[src/rtl/ex_muldiv.sv]
// Iterative 32-cycle MULT/MULTU/DIV/DIVU unit with architectural HI/LO registers.
// Operands are sign-stripped on entry, iterated unsigned, then sign-corrected on exit.
module ex_muldiv #(
    parameter int unsigned XLEN = 32
) (
    input  logic            clk,
    input  logic            rst,
    input  logic            start,
    input  logic [1:0]      op,
    input  logic [XLEN-1:0] rs_in,
    input  logic [XLEN-1:0] rt_in,
    input  logic            hilo_access,
    input  logic            wr_hi,
    input  logic            wr_lo,
    input  logic [XLEN-1:0] wr_data,
    output logic [XLEN-1:0] hi_out,
    output logic [XLEN-1:0] lo_out,
    output logic            busy,
    output logic            stall,
    output logic            done,
    output logic            div_by_zero
);

    localparam int unsigned CntW = $clog2(XLEN);
    localparam logic [CntW-1:0] LastIter = CntW'(XLEN - 1);

    typedef enum logic [1:0] {StIdle, StRun, StSign} state_e;

    state_e              state_q;
    logic [1:0]          op_q;
    logic [XLEN-1:0]     a_q;
    logic [2*XLEN-1:0]   acc_q;
    logic                neg_q;
    logic                rem_neg_q;
    logic                dbz_q;
    logic [XLEN-1:0]     rs_raw_q;
    logic [CntW-1:0]     cnt_q;
    logic [XLEN-1:0]     hi_q;
    logic [XLEN-1:0]     lo_q;
    logic                busy_q;
    logic                done_q;
    logic                div_by_zero_q;

    logic                rs_neg;
    logic                rt_neg;
    logic [XLEN-1:0]     rs_mag;
    logic [XLEN-1:0]     rt_mag;
    logic [XLEN:0]       mul_sum;
    logic [2*XLEN-1:0]   mul_next;
    logic [XLEN:0]       div_shift;
    logic [XLEN:0]       div_diff;
    logic [2*XLEN-1:0]   div_next;
    logic [2*XLEN-1:0]   prod_res;
    logic [XLEN-1:0]     quot_res;
    logic [XLEN-1:0]     rem_res;

    always_comb begin
        rs_neg = op[0] & rs_in[XLEN-1];
        rt_neg = op[0] & rt_in[XLEN-1];
        rs_mag = rs_neg ? -rs_in : rs_in;
        rt_mag = rt_neg ? -rt_in : rt_in;

        // Multiply: acc = {partial product, remaining multiplier bits}, shifted right each step.
        mul_sum  = {1'b0, acc_q[2*XLEN-1:XLEN]} + (acc_q[0] ? {1'b0, a_q} : '0);
        mul_next = {mul_sum, acc_q[XLEN-1:1]};

        // Divide: acc = {remainder, dividend/quotient}; a borrow in the top bit means restore.
        div_shift = acc_q[2*XLEN-1:XLEN-1];
        div_diff  = div_shift - {1'b0, a_q};
        div_next  = div_diff[XLEN] ? {div_shift[XLEN-1:0], acc_q[XLEN-2:0], 1'b0}
                                   : {div_diff[XLEN-1:0], acc_q[XLEN-2:0], 1'b1};

        prod_res = (neg_q & op_q[0]) ? -acc_q : acc_q;
        quot_res = neg_q ? -acc_q[XLEN-1:0] : acc_q[XLEN-1:0];
        rem_res  = rem_neg_q ? -acc_q[2*XLEN-1:XLEN] : acc_q[2*XLEN-1:XLEN];
    end

    always_ff @(posedge clk) begin
        if (rst) begin
            state_q       <= StIdle;
            op_q          <= '0;
            a_q           <= '0;
            acc_q         <= '0;
            neg_q         <= 1'b0;
            rem_neg_q     <= 1'b0;
            dbz_q         <= 1'b0;
            rs_raw_q      <= '0;
            cnt_q         <= '0;
            hi_q          <= '0;
            lo_q          <= '0;
            busy_q        <= 1'b0;
            done_q        <= 1'b0;
            div_by_zero_q <= 1'b0;
        end else begin
            done_q <= 1'b0;
            unique case (state_q)
                StIdle: begin
                    if (start) begin
                        op_q          <= op;
                        a_q           <= op[1] ? rt_mag : rs_mag;
                        acc_q         <= {{XLEN{1'b0}}, (op[1] ? rs_mag : rt_mag)};
                        neg_q         <= rs_neg ^ rt_neg;
                        rem_neg_q     <= rs_neg;
                        dbz_q         <= (rt_in == '0);
                        rs_raw_q      <= rs_in;
                        cnt_q         <= '0;
                        div_by_zero_q <= 1'b0;
                        busy_q        <= 1'b1;
                        state_q       <= StRun;
                    end else begin
                        if (wr_hi) hi_q <= wr_data;
                        if (wr_lo) lo_q <= wr_data;
                    end
                end
                StRun: begin
                    acc_q <= op_q[1] ? div_next : mul_next;
                    cnt_q <= cnt_q + CntW'(1);
                    if (cnt_q == LastIter) state_q <= StSign;
                end
                StSign: begin
                    if (!op_q[1]) begin
                        hi_q <= prod_res[2*XLEN-1:XLEN];
                        lo_q <= prod_res[XLEN-1:0];
                    end else if (dbz_q) begin
                        hi_q          <= rs_raw_q;
                        lo_q          <= '1;
                        div_by_zero_q <= 1'b1;
                    end else begin
                        hi_q <= rem_res;
                        lo_q <= quot_res;
                    end
                    done_q  <= 1'b1;
                    busy_q  <= 1'b0;
                    state_q <= StIdle;
                end
                default: state_q <= StIdle;
            endcase
        end
    end

    assign hi_out      = hi_q;
    assign lo_out      = lo_q;
    assign busy        = busy_q;
    assign done        = done_q;
    assign div_by_zero = div_by_zero_q;
    assign stall       = busy_q & (start | hilo_access);

endmodule

[config.mk]
export PLATFORM = asap7
export DESIGN_NAME = ex_muldiv
export DESIGN_NICKNAME = d
export VERILOG_FILES = /design/src/rtl/ex_muldiv.sv
export SDC_FILE = /design/constraint.sdc
export NUM_CORES = 1
export LEC_CHECK = 0
export CORE_MARGIN = 1.2
export CORE_UTILIZATION = 25
export CORNER = TC
export CTS_CLUSTER_DIAMETER = 15
export DETAILED_ROUTE_END_ITERATION = 6
export DONT_BUFFER_PORTS = 1
export PLACE_DENSITY = 0.49
export SYNTH_ARGS = -nofsm -noshare
export SYNTH_HDL_FRONTEND = slang
export SYNTH_SLANG_ARGS = --single-unit
export TNS_END_PERCENT = 100
[constraint.sdc]
# times in ps, capacitances in fF
create_clock -name clk -period 592 [get_ports clk]
set_input_delay 118.4 -clock clk [delete_from_list [all_inputs] [get_ports clk]]
set_output_delay 118.4 -clock clk [all_outputs]
set_load 2 [all_outputs]
==> results by group, run 1 <==
CTS
  – Clock sink count: approximately 210
  – Root Driver: BUFx8
  – Post-CTS sizing: 0
  – Clock transition at path regs: roughly 16 ps
  – Post-CTS Setup Inserts: 0
  – H-tree depth: 1
  – Longest Clk Path Bufs: 3
  – CTS Buf Count: 16
  – CTS tree: built
  – Number of hold buffers added after cts: 0
  – Clock latency at the later pin of the worst-skew pair: 88 ps

Floorplan
  – # rows: 129
  – Die Ht: 37.5 um
  – Die Area: 1410 sq um
  – I/O Pins: roughly 170
  – Core footprint: 1220 sq um
  – Initial Util: 25.3%
  – Die width: 37.5 um

Synth
  – Syn_area_per_cell: 0.117 sq um
  – Syn_nets: 2,750
  – Async set-reset flop share out of synthesis: 0%
  – Top post-synthesis cells by area: DFFHQNx1, XNOR2x2, AO21x1, OA211x2, BUFx2
  – Post-Syn Area: 309 sq um
  – Primary FF master, synth: DFFHQNx1
  – Combinational family with the most area after synthesis: compound AO/OA/AOI/OAI gates
  – Adder-Cell Fraction of Synth Area: approximately 1.6%
  – Commonest cells in the netlist: XNOR2x2, AO21x1, BUFx2
  – Post-synth cell types: 39
  – Warnings, synthesis: 1
  – Seq/Total Area, Yosys: 19.5%
  – Post-synthesis register bit count: 207
  – Cell taking the most area after synthesis: DFFHQNx1
  – Post-synthesis compound-gate area fraction: a little under a third
  – Post-synthesis xor/xnor area fraction: about 16%
  – Cells after synthesis: 2,644
  – Most frequent cell after synthesis: XNOR2x2
  – Yosys top cell area share: 19.5%
  – Post-synthesis simple-gate area fraction: approximately 24%

STA
  – Unrepaired setup endpoints after global routing: false
  – Slew @ Worst Pin: 258 ps
  – Slew headroom: 19.5%
  – Minimum clock period: 571 ps
  – Final WS setup: roughly 21 ps
  – Hold Violations, Final: 0
  – Final setup vio count: 0
  – Period utilisation layout: 96.5%
  – Fmax: 1750 MHz
  – Final Skew: between 8 and 9 ps
  – Setup total negative slack: 0 ps
  – Max Slew Vio Count: 0

GRT
  – Vias in the first global route: 20,800
  – Total track usage: 8.94%
  – First-pass GRT wire length: 15,000 um
  – Largest net degree at the start of global routing: roughly 110
  – Grt ovf: 0

Worst setup path
  – Crit path kind: flip-flop to flip-flop
  – Worst setup EP type: flip-flop
  – CP max FO: 70
  – CP Launch Type: flip-flop
  – R2r setup slk: 21 ps
  – Worst EP arrival: approximately 650 ps
  – Crit path required time: 671 ps

Flow run
  – Max Cap Violations: 0

Placed design
  – Dpl hpwl: 8590 um
  – Placer Congestion: 0.607
  – IO Port Bufs: 0
  – Worst slack, placed: roughly 42 ps

Power and ir drop
  – Peak supply drop: around 1.9 mV
  – P_leak: 309 nW
  – Sw Ratio: 33.4%
  – Clock share of power: 30.3%
  – Switch Pwr: about 470 uW
  – Pwr Density: 4450 nW/um^2
  – Logic pwr share: 35.1%
  – Sequential share of power: between 30 and 40%
  – Pint: approximately 940 uW

Routing
  – Vias: 25,400
  – WL M2: 4830 um
  – Routed wl M4: between 1000 and 1500 um
  – M3 routed WL: 4820 um
  – Vias per cell: 8.85
  – DR WL/cell: 3.84 um
  – Initial DRC count: 694
  – DRC viols: 0
  – Post-DRT Antenna Nets: 0
  – TritonRoute pass-1 iters: 4
  – Routed WL: 11,000 um

Final layout
  – Share of post-route cells with drive strength above 1: between 40% and 50%
  – Fill cell count: 5,678
  – Antenna cells: 0
  – Final Net Count: 2,641
  – Syn-to-layout area delta: 3.15%

Status
  – Status: complete, no violations

Worst hold path
  – Worst hold path class: input pin to flip-flop
-- worst max-delay path: stages (launching register included) --
cell,delay [ps]
DFFHQNx3,83
BUFx10,40
OR5x1,77
AND3x1,29
OR4x1,36
OA22x2,26
OA211x2,45
OR4x1,44
NAND2x1,20
AO21x1,24
XNOR2x2,35
AO221x1,28
-- power groups by stage --
stage,sequential [mW],combinational (mW),clock (mW)
after detailed placement,0.503,0.493,0
after global placement,0.504,0.494,0
after CTS,0.491,0.494,0.434
after global routing,0.492,0.516,0.445
after floorplan,0.486,0.443,0
final,0.491,0.498,0.430
-- sequential cells by signal (all words and copies together), names as in the netlist --
register     flops
a_q             32
acc_q           64
busy             1
cnt_q            5
dbz_q            1
div_by_zero      1
done             1
hi_out          32
lo_out          32
neg_q            1
op_q             2
rem_neg_q        1
rs_raw_q        32
state_q          2
-- cell usage in the layout, fill, tap and decap left out, types with 95 or more instances in the layout --
| master | instances |
|---|---|
| AND2x2 | 149 |
| AND3x1 | 95 |
| AO21x1 | 248 |
| BUFx3 | 101 |
| DFFHQNx1 | 204 |
| INVx1 | 200 |
| NAND2x1 | 165 |
| NOR2x1 | 117 |
| OA211x2 | 172 |
| OA21x2 | 147 |
| OR3x1 | 119 |
| XNOR2x2 | 272 |
-- final timing paths --
kind	startpoint	end	depth (start not counted)
max	acc_q[0]	acc_q[61]	11
max reg2reg	acc_q[0]	acc_q[61]	11
min	rst	busy	1
min reg2reg	lo_out[8]	lo_out[8]	1
-- per-layer routing --
metal / global-route usage, % / part of all wire (%)
M2: 23.0 / 44
M3: 16.5 / 44
M4: 2.67 / 9.8
M5: 1.43 / 2.5
M6: 0 / 0
M7: 0 / 0
-- through the flow --
step	power, mW	util, %	instance area (sq um)	cells	hold WS, ps
2_1_floorplan	0.930	-	309	2644	56.4
3_3_place_gp	0.997	25.4	311	2840	58.3
3_5_place_dp	0.997	25.4	311	2840	57.9
4_1_cts	1.42	26.1	319	2868	40.1
5_1_grt	1.45	26.1	319	2868	37.3
6_report	1.42	26.1	319	2868	44.0
-- cell families after synthesis --
kind of cell    Yosys count
compound gates          835
simple gates            828
buf+inv                 437
xor+xnor                301
flops                   207
fa+ha+maj                36
-- final cells by class --
| type | instances | area, sq um | share of cell area, % |
|---|---|---|---|
| multi-input combinational | 2000 | 222 | 69.8 |
| sequential | 207 | 60.4 | 19.0 |
| timing repair buffer | 108 | 9.91 | 3.11 |
| tap | 323 | 9.42 | 2.96 |
| inverter | 202 | 8.86 | 2.78 |
| clock buffer | 24 | 6.75 | 2.12 |
| clock inverter | 4 | 0.656 | 0.206 |
No activity file was read; power rests on OpenSTA's default activity.
==> run 2, diff against run 1 <==
PLACE_DENSITY = 0.48   (was 0.49)
clock period = 536 ps   (was 592 ps; I/O delays follow)
==> run 2 against run 1 <==
  * The flow now finishes with violations (max-slew violations)
  * Die area unchanged
  * Setup slack lost 16 ps
  * Non-clock buffer count is 28 higher
  * Power grew 10%
  * Sequential share of layout area is 0.17 points lower
  * Critical endpoint is now acc_q[62]
  * Global-route usage is 0.16 points higher
==> results by group, run 2 (synthesis results as in run 1) <==
Worst hold path
  – Hold-critical path depth: 1
  – Worst hold path class: input pin to flip-flop

Placed design
  – IO Port Bufs: 0
  – Worst slack, placed: 19.5 ps
  – Placer Congestion: 0.600
  – Dpl hpwl: 8800 um
  – Inst Count DP: between 2,000 and 3,000
  – Placed cell areas: approximately 310 sq um

CTS
  – Clock transition at path regs: approximately 16 ps
  – Root Driver: BUFx8
  – Longest Clk Path Bufs: 3
  – CTS Buf Count: 17
  – Clock latency at the later pin of the worst-skew pair: 90 ps
  – CTS tree: built
  – Clock sink count: 207
  – H-tree depth: 1

Power and ir drop
  – P_leak: 315 nW
  – Pwr Density: 4870 nW/um^2
  – PnR Total Power: 1.57 mW
  – Peak supply drop: 2.56 mV

GRT
  – Vias in the first global route: 21,000
  – Grt ovf: 0
  – Largest net degree at the start of global routing: about 110
  – First-pass GRT wire length: around 15,000 um
  – Total track usage: 9.10%

Worst setup path
  – Worst EP arrival: 611 ps
  – Worst setup EP type: flip-flop
  – CP max FO: 59
  – CP Launch Type: flip-flop
  – R2r worst-path depth: 12
  – Crit path kind: flip-flop to flip-flop
  – Crit path required time: a little over 600 ps

Final layout
  – Final core occ: 26.3%
  – Largest register FFs: between 60 and 70
  – Syn-to-layout area delta: 4.08%
  – Final Non-Filler Cells: 2,897
  – Largest reg by FF count: acc_q
  – Antenna cells: 0
  – Share of post-route cells with drive strength above 1: 42.3%
  – Commonest non-fill, non-tap cell in the layout: XNOR2x2
  – Commonest non-fill, non-tap cells in the layout: XNOR2x2, AO21x1, DFFHQNx1, INVx1, OA211x2
  – Final Net Count: 2,670
  – Design area: 321 sq um

Floorplan
  – I/O Pins: 172
  – Core footprint: 1220 sq um
  – Die width: 37.5 um
  – Initial Util: 25.3%
  – Die Ht: 37.5 um
  – Die Area: approximately 1400 sq um
  – # rows: 129

Routing
  – TritonRoute pass-1 iters: 4
  – Vias: 25,600
  – Post-DRT Antenna Nets: 0
  – DR WL/cell: 3.85 um
  – Initial DRC count: 609
  – Routed WL: 11,100 um
  – Vias per cell: approximately 9
  – DRC viols: 0

STA
  – Setup total negative slack: 0 ps
  – Final setup vio count: 0
  – Period utilisation layout: 99.1%
  – Fmax: 1880 MHz
  – Slew headroom: -4.99%
  – Final WS setup: 4.93 ps
  – Final Hold Slack: 33.5 ps
  – Hold Violations, Final: 0
  – Unrepaired setup endpoints after global routing: false
  – Minimum clock period: 531 ps
  – Slew @ Worst Pin: between 300 and 400 ps
  – Max Slew Vio Count: 16
  – Final Skew: 10.3 ps

Status
  – Status: finished with violations
  – Failing checks: max-slew violations

Flow run
  – Max Cap Violations: 0
==> run 2: worst paths after layout <==
check,from,end,slack (ps)
hold reg to reg,lo_out[13],lo_out[13],59
hold / removal,rst,busy,34
setup reg to reg,acc_q[0],acc_q[62],5
setup / recovery,acc_q[0],acc_q[62],5
==> run 2: metal layers <==
metal  share of wire [%]  global-route usage [%]  routed length (um)
M2                    43                    22.9                4790
M6                     0                       0                   0
M7                     0                       0                   0
M5                   2.6                    1.53                 289
M4                    11                    3.22                1180
M3                    44                    16.8                4890
==> run 2: report_power, final <==
| group | switching (mW) | leakage [nW] | internal [mW] |
|---|---|---|---|
| clock network | 0.212 | 10.8 | 0.257 |
| logic | 0.279 | 258 | 0.275 |
| registers | 0.0417 | 46.6 | 0.501 |
==> run 2: cell type report <==
cell class              count  area (sq um)
flip-flops and latches    207          60.4
fillers                  5637           901
repair buffers            136          12.9
clock inverters             5         0.933
clock buffers              24          6.37
multi-input cells        2000           222
well taps                 323          9.42
inverters                 202          8.86
==> run 2: critical path, stage by stage (launching register included) <==
cell	delay, ps
DFFHQNx3	80
BUFx10	37
BUFx3	67
OR2x2	36
XNOR2x2	32
NAND2x1	13
OR3x1	33
OR2x2	25
OR3x1	27
OA211x2	37
XNOR2x2	26
AO32x1	29
AO21x1	22
==> run 2: timing repair <==
action                                  CTS  global route
endpoints found under the setup margin    0             2
setup buffers                             0             1
hold buffers                              0             0
gates resized for setup                   0             1
==> run 3, diff against run 2 <==
ABC_AREA = 1   (was unset)
==> run 3 against run 2 <==
  * Combinational power up 50%
  * Clock power down 5.1%
  * Hold slack worse by 9.9 ps
  * Power up 17%
  * Non-clock buffer count down 63
  * Synthesized area up 8.3%
  * Die area up 7.7%
  * The flow still finishes with violations (max-slew violations)
  * Sequential power up 1%
  * Synthesized cell count up 17%
==> results by group, run 3 <==
Final layout
  – Commonest non-fill, non-tap cell in the layout: AO21x1
  – Largest register FFs: 64
  – Commonest non-fill, non-tap cells in the layout: AO21x1, INVx1, AOI21x1, NOR2x1, NAND2x1
  – Syn-to-layout area delta: 2.26%
  – Final Net Count: approximately 3,100
  – Antenna cells: 0
  – Share of post-route cells with drive strength above 1: a little under a quarter
  – Largest reg by FF count: acc_q
  – Final core occ: 25.9%

CTS
  – Clock sink count: about 210
  – H-tree depth: 1
  – Longest Clk Path Bufs: 3
  – Clock latency at the later pin of the worst-skew pair: 90 ps
  – Post-CTS Setup Inserts: 0
  – Number of hold buffers added after cts: 0
  – Root Driver: BUFx8
  – Clock transition at path regs: 17 ps
  – Post-CTS sizing: 0
  – CTS tree: built
  – CTS Buf Count: 17

Synth
  – Yosys top cell area share: 18.1%
  – Syn_area_per_cell: 0.108 sq um
  – Commonest cells in the netlist: AO21x1, INVx1, AOI21x1
  – Primary FF master, synth: DFFHQNx1
  – Seq/Total Area, Yosys: between 15 and 20%
  – Most frequent cell after synthesis: AO21x1
  – Async set-reset flop share out of synthesis: 0%
  – Warnings, synthesis: 1
  – Syn_nets: 3,191
  – Post-synthesis register bit count: 207
  – Cells after synthesis: 3,085
  – Cell taking the most area after synthesis: DFFHQNx1
  – Post-synth cell types: 48
  – Post-Syn Area: approximately 330 sq um
  – Top post-synthesis cells by area: DFFHQNx1, AO21x1, AOI21x1, OAI21x1, NOR2x1

Power and ir drop
  – Pint: 1.08 mW
  – Sequential share of power: 30.1%
  – P_leak: 310 nW
  – Logic pwr share: 45.4%
  – Peak supply drop: 2.28 mV
  – Clock share of power: 24.4%
  – Pwr Density: ~5300 nW/um^2
  – Sw Ratio: 40.9%
  – PnR Total Power: 1.83 mW
  – Switch Pwr: 747 uW

STA
  – Unrepaired setup endpoints after global routing: false
  – Fmax: 2180 MHz
  – Period utilisation layout: 85.6%
  – Hold Violations, Final: 0
  – Max Slew Vio Count: 46
  – Setup total negative slack: 0 ps
  – Final Hold Slack: 23.6 ps
  – Final setup vio count: 0
  – Minimum clock period: 459 ps
  – Final Skew: 8.45 ps
  – Final WS setup: 77.2 ps
  – Slew headroom: -3.29%
  – Slew @ Worst Pin: 331 ps

Worst setup path
  – Crit path kind: flip-flop to flip-flop
  – Worst setup EP type: flip-flop
  – Crit path required time: approximately 600 ps
  – CP Launch Type: flip-flop
  – Worst EP arrival: 527 ps
  – CP max FO: 15

Placed design
  – Placer Congestion: 0.615
  – IO Port Bufs: 0
  – Worst slack, placed: 88.9 ps
  – Dpl hpwl: 9860 um

Routing
  – DR WL/cell: 3.65 um
  – DR top layer: M5
  – Vias per cell: 8.28
  – Initial DRC count: 406
  – Routed WL: 12,200 um
  – Vias: 27,600
  – TritonRoute pass-1 iters: 6
  – M3 routed WL: roughly 5400 um
  – WL M2: roughly 5200 um
  – Routed wl M4: 1260 um
  – DRC viols: 0
  – Post-DRT Antenna Nets: 0

GRT
  – Vias in the first global route: 23,200
  – Largest net degree at the start of global routing: 140
  – Grt ovf: 0
  – First-pass GRT wire length: 16,600 um
  – Total track usage: 9.17%

Floorplan
  – Die Area: around 1500 sq um
  – Die Ht: between 30 and 40 um
  – # rows: ~130
  – I/O Pins: roughly 170
  – Die width: 39.0 um
  – Initial Util: between 20% and 30%
  – Core footprint: between 1000 and 1500 sq um

Status
  – Status: finished with violations
  – Failing checks: max-slew violations

Flow run
  – Max Cap Violations: 0

Worst hold path
  – Worst hold path class: input pin to flip-flop
[run 3: cell types whose count changed in the layout (fill, tap and decap cells not counted), moves of 66 or more]
cell     change
AO21x1     +196
AOI21x1    +209
INVx1      +192
NAND2x1     +66
NOR2x1     +131
OA211x2    -148
OAI21x1    +175
OR2x2       -68
XNOR2x2    -237
XOR2x2      +94
[run 3: cell type report]
type                       count  area [sq um]
inverter                     413          18.5
clock inverter                 8          1.72
clock buffer                  22          5.60
multi-input combinational   2269           239
timing repair buffer          73          6.97
tap                          336          9.80
sequential                   207          60.4
fill                        6248           979
[run 3: worst paths after layout]
kind	to	cells after the start	startpoint	slack (ps)
max	acc_q[35]	12	acc_q[42]	77
min	rs_raw_q[30]	1	rs_in[30]	24
max reg2reg	acc_q[35]	12	acc_q[42]	77
min reg2reg	rs_raw_q[20]	1	rs_raw_q[20]	52
[run 3: metrics by stage]
step / cell area [sq um] / std cells
6_report: 342 / 3328
2_1_floorplan: 334 / 3085
3_3_place_gp: 334 / 3298
4_1_cts: 342 / 3328
5_1_grt: 342 / 3328
3_5_place_dp: 334 / 3298
[run 3: logic make-up after synthesis]
group	count (synthesis)	share of synthesized area, %
compound gates	1219	38.7
simple gates	882	24.6
buf+inv	609	10.5
flops	207	18.1
xor+xnor	165	7.95
fa+ha+maj	3	0.161
[run 3: power groups by stage]
stage / Clock [mW] / Combinational, mW / Sequential, mW
finish: 0.446 / 0.829 / 0.550
global route: 0.465 / 0.859 / 0.552
CTS: 0.449 / 0.824 / 0.550
detailed placement: 0 / 0.822 / 0.564
global placement: 0 / 0.823 / 0.564
floorplan: 0 / 0.743 / 0.546
[run 3: layer usage]
metal / vias to the layer above / GRT usage, %
M3: 1577 / 17.2
M7: - / 0
M6: 0 / 0
M2: 15800 / 22.8
M5: 0 / 1.37
M1: 10000 / -
M4: 165 / 3.39
[run 3: worst max-delay path, cell delays in order, from the launching register on]
cell,delay (ps)
DFFHQNx1,91
XNOR2x1,48
NAND2x2,28
NOR2x1,23
NAND2x1,18
INVx1,11
AOI21x1,23
OAI21x1,19
XOR2x2,70
BUFx6f,41
OA21x2,30
AOI21x1,11
OAI21x1,14
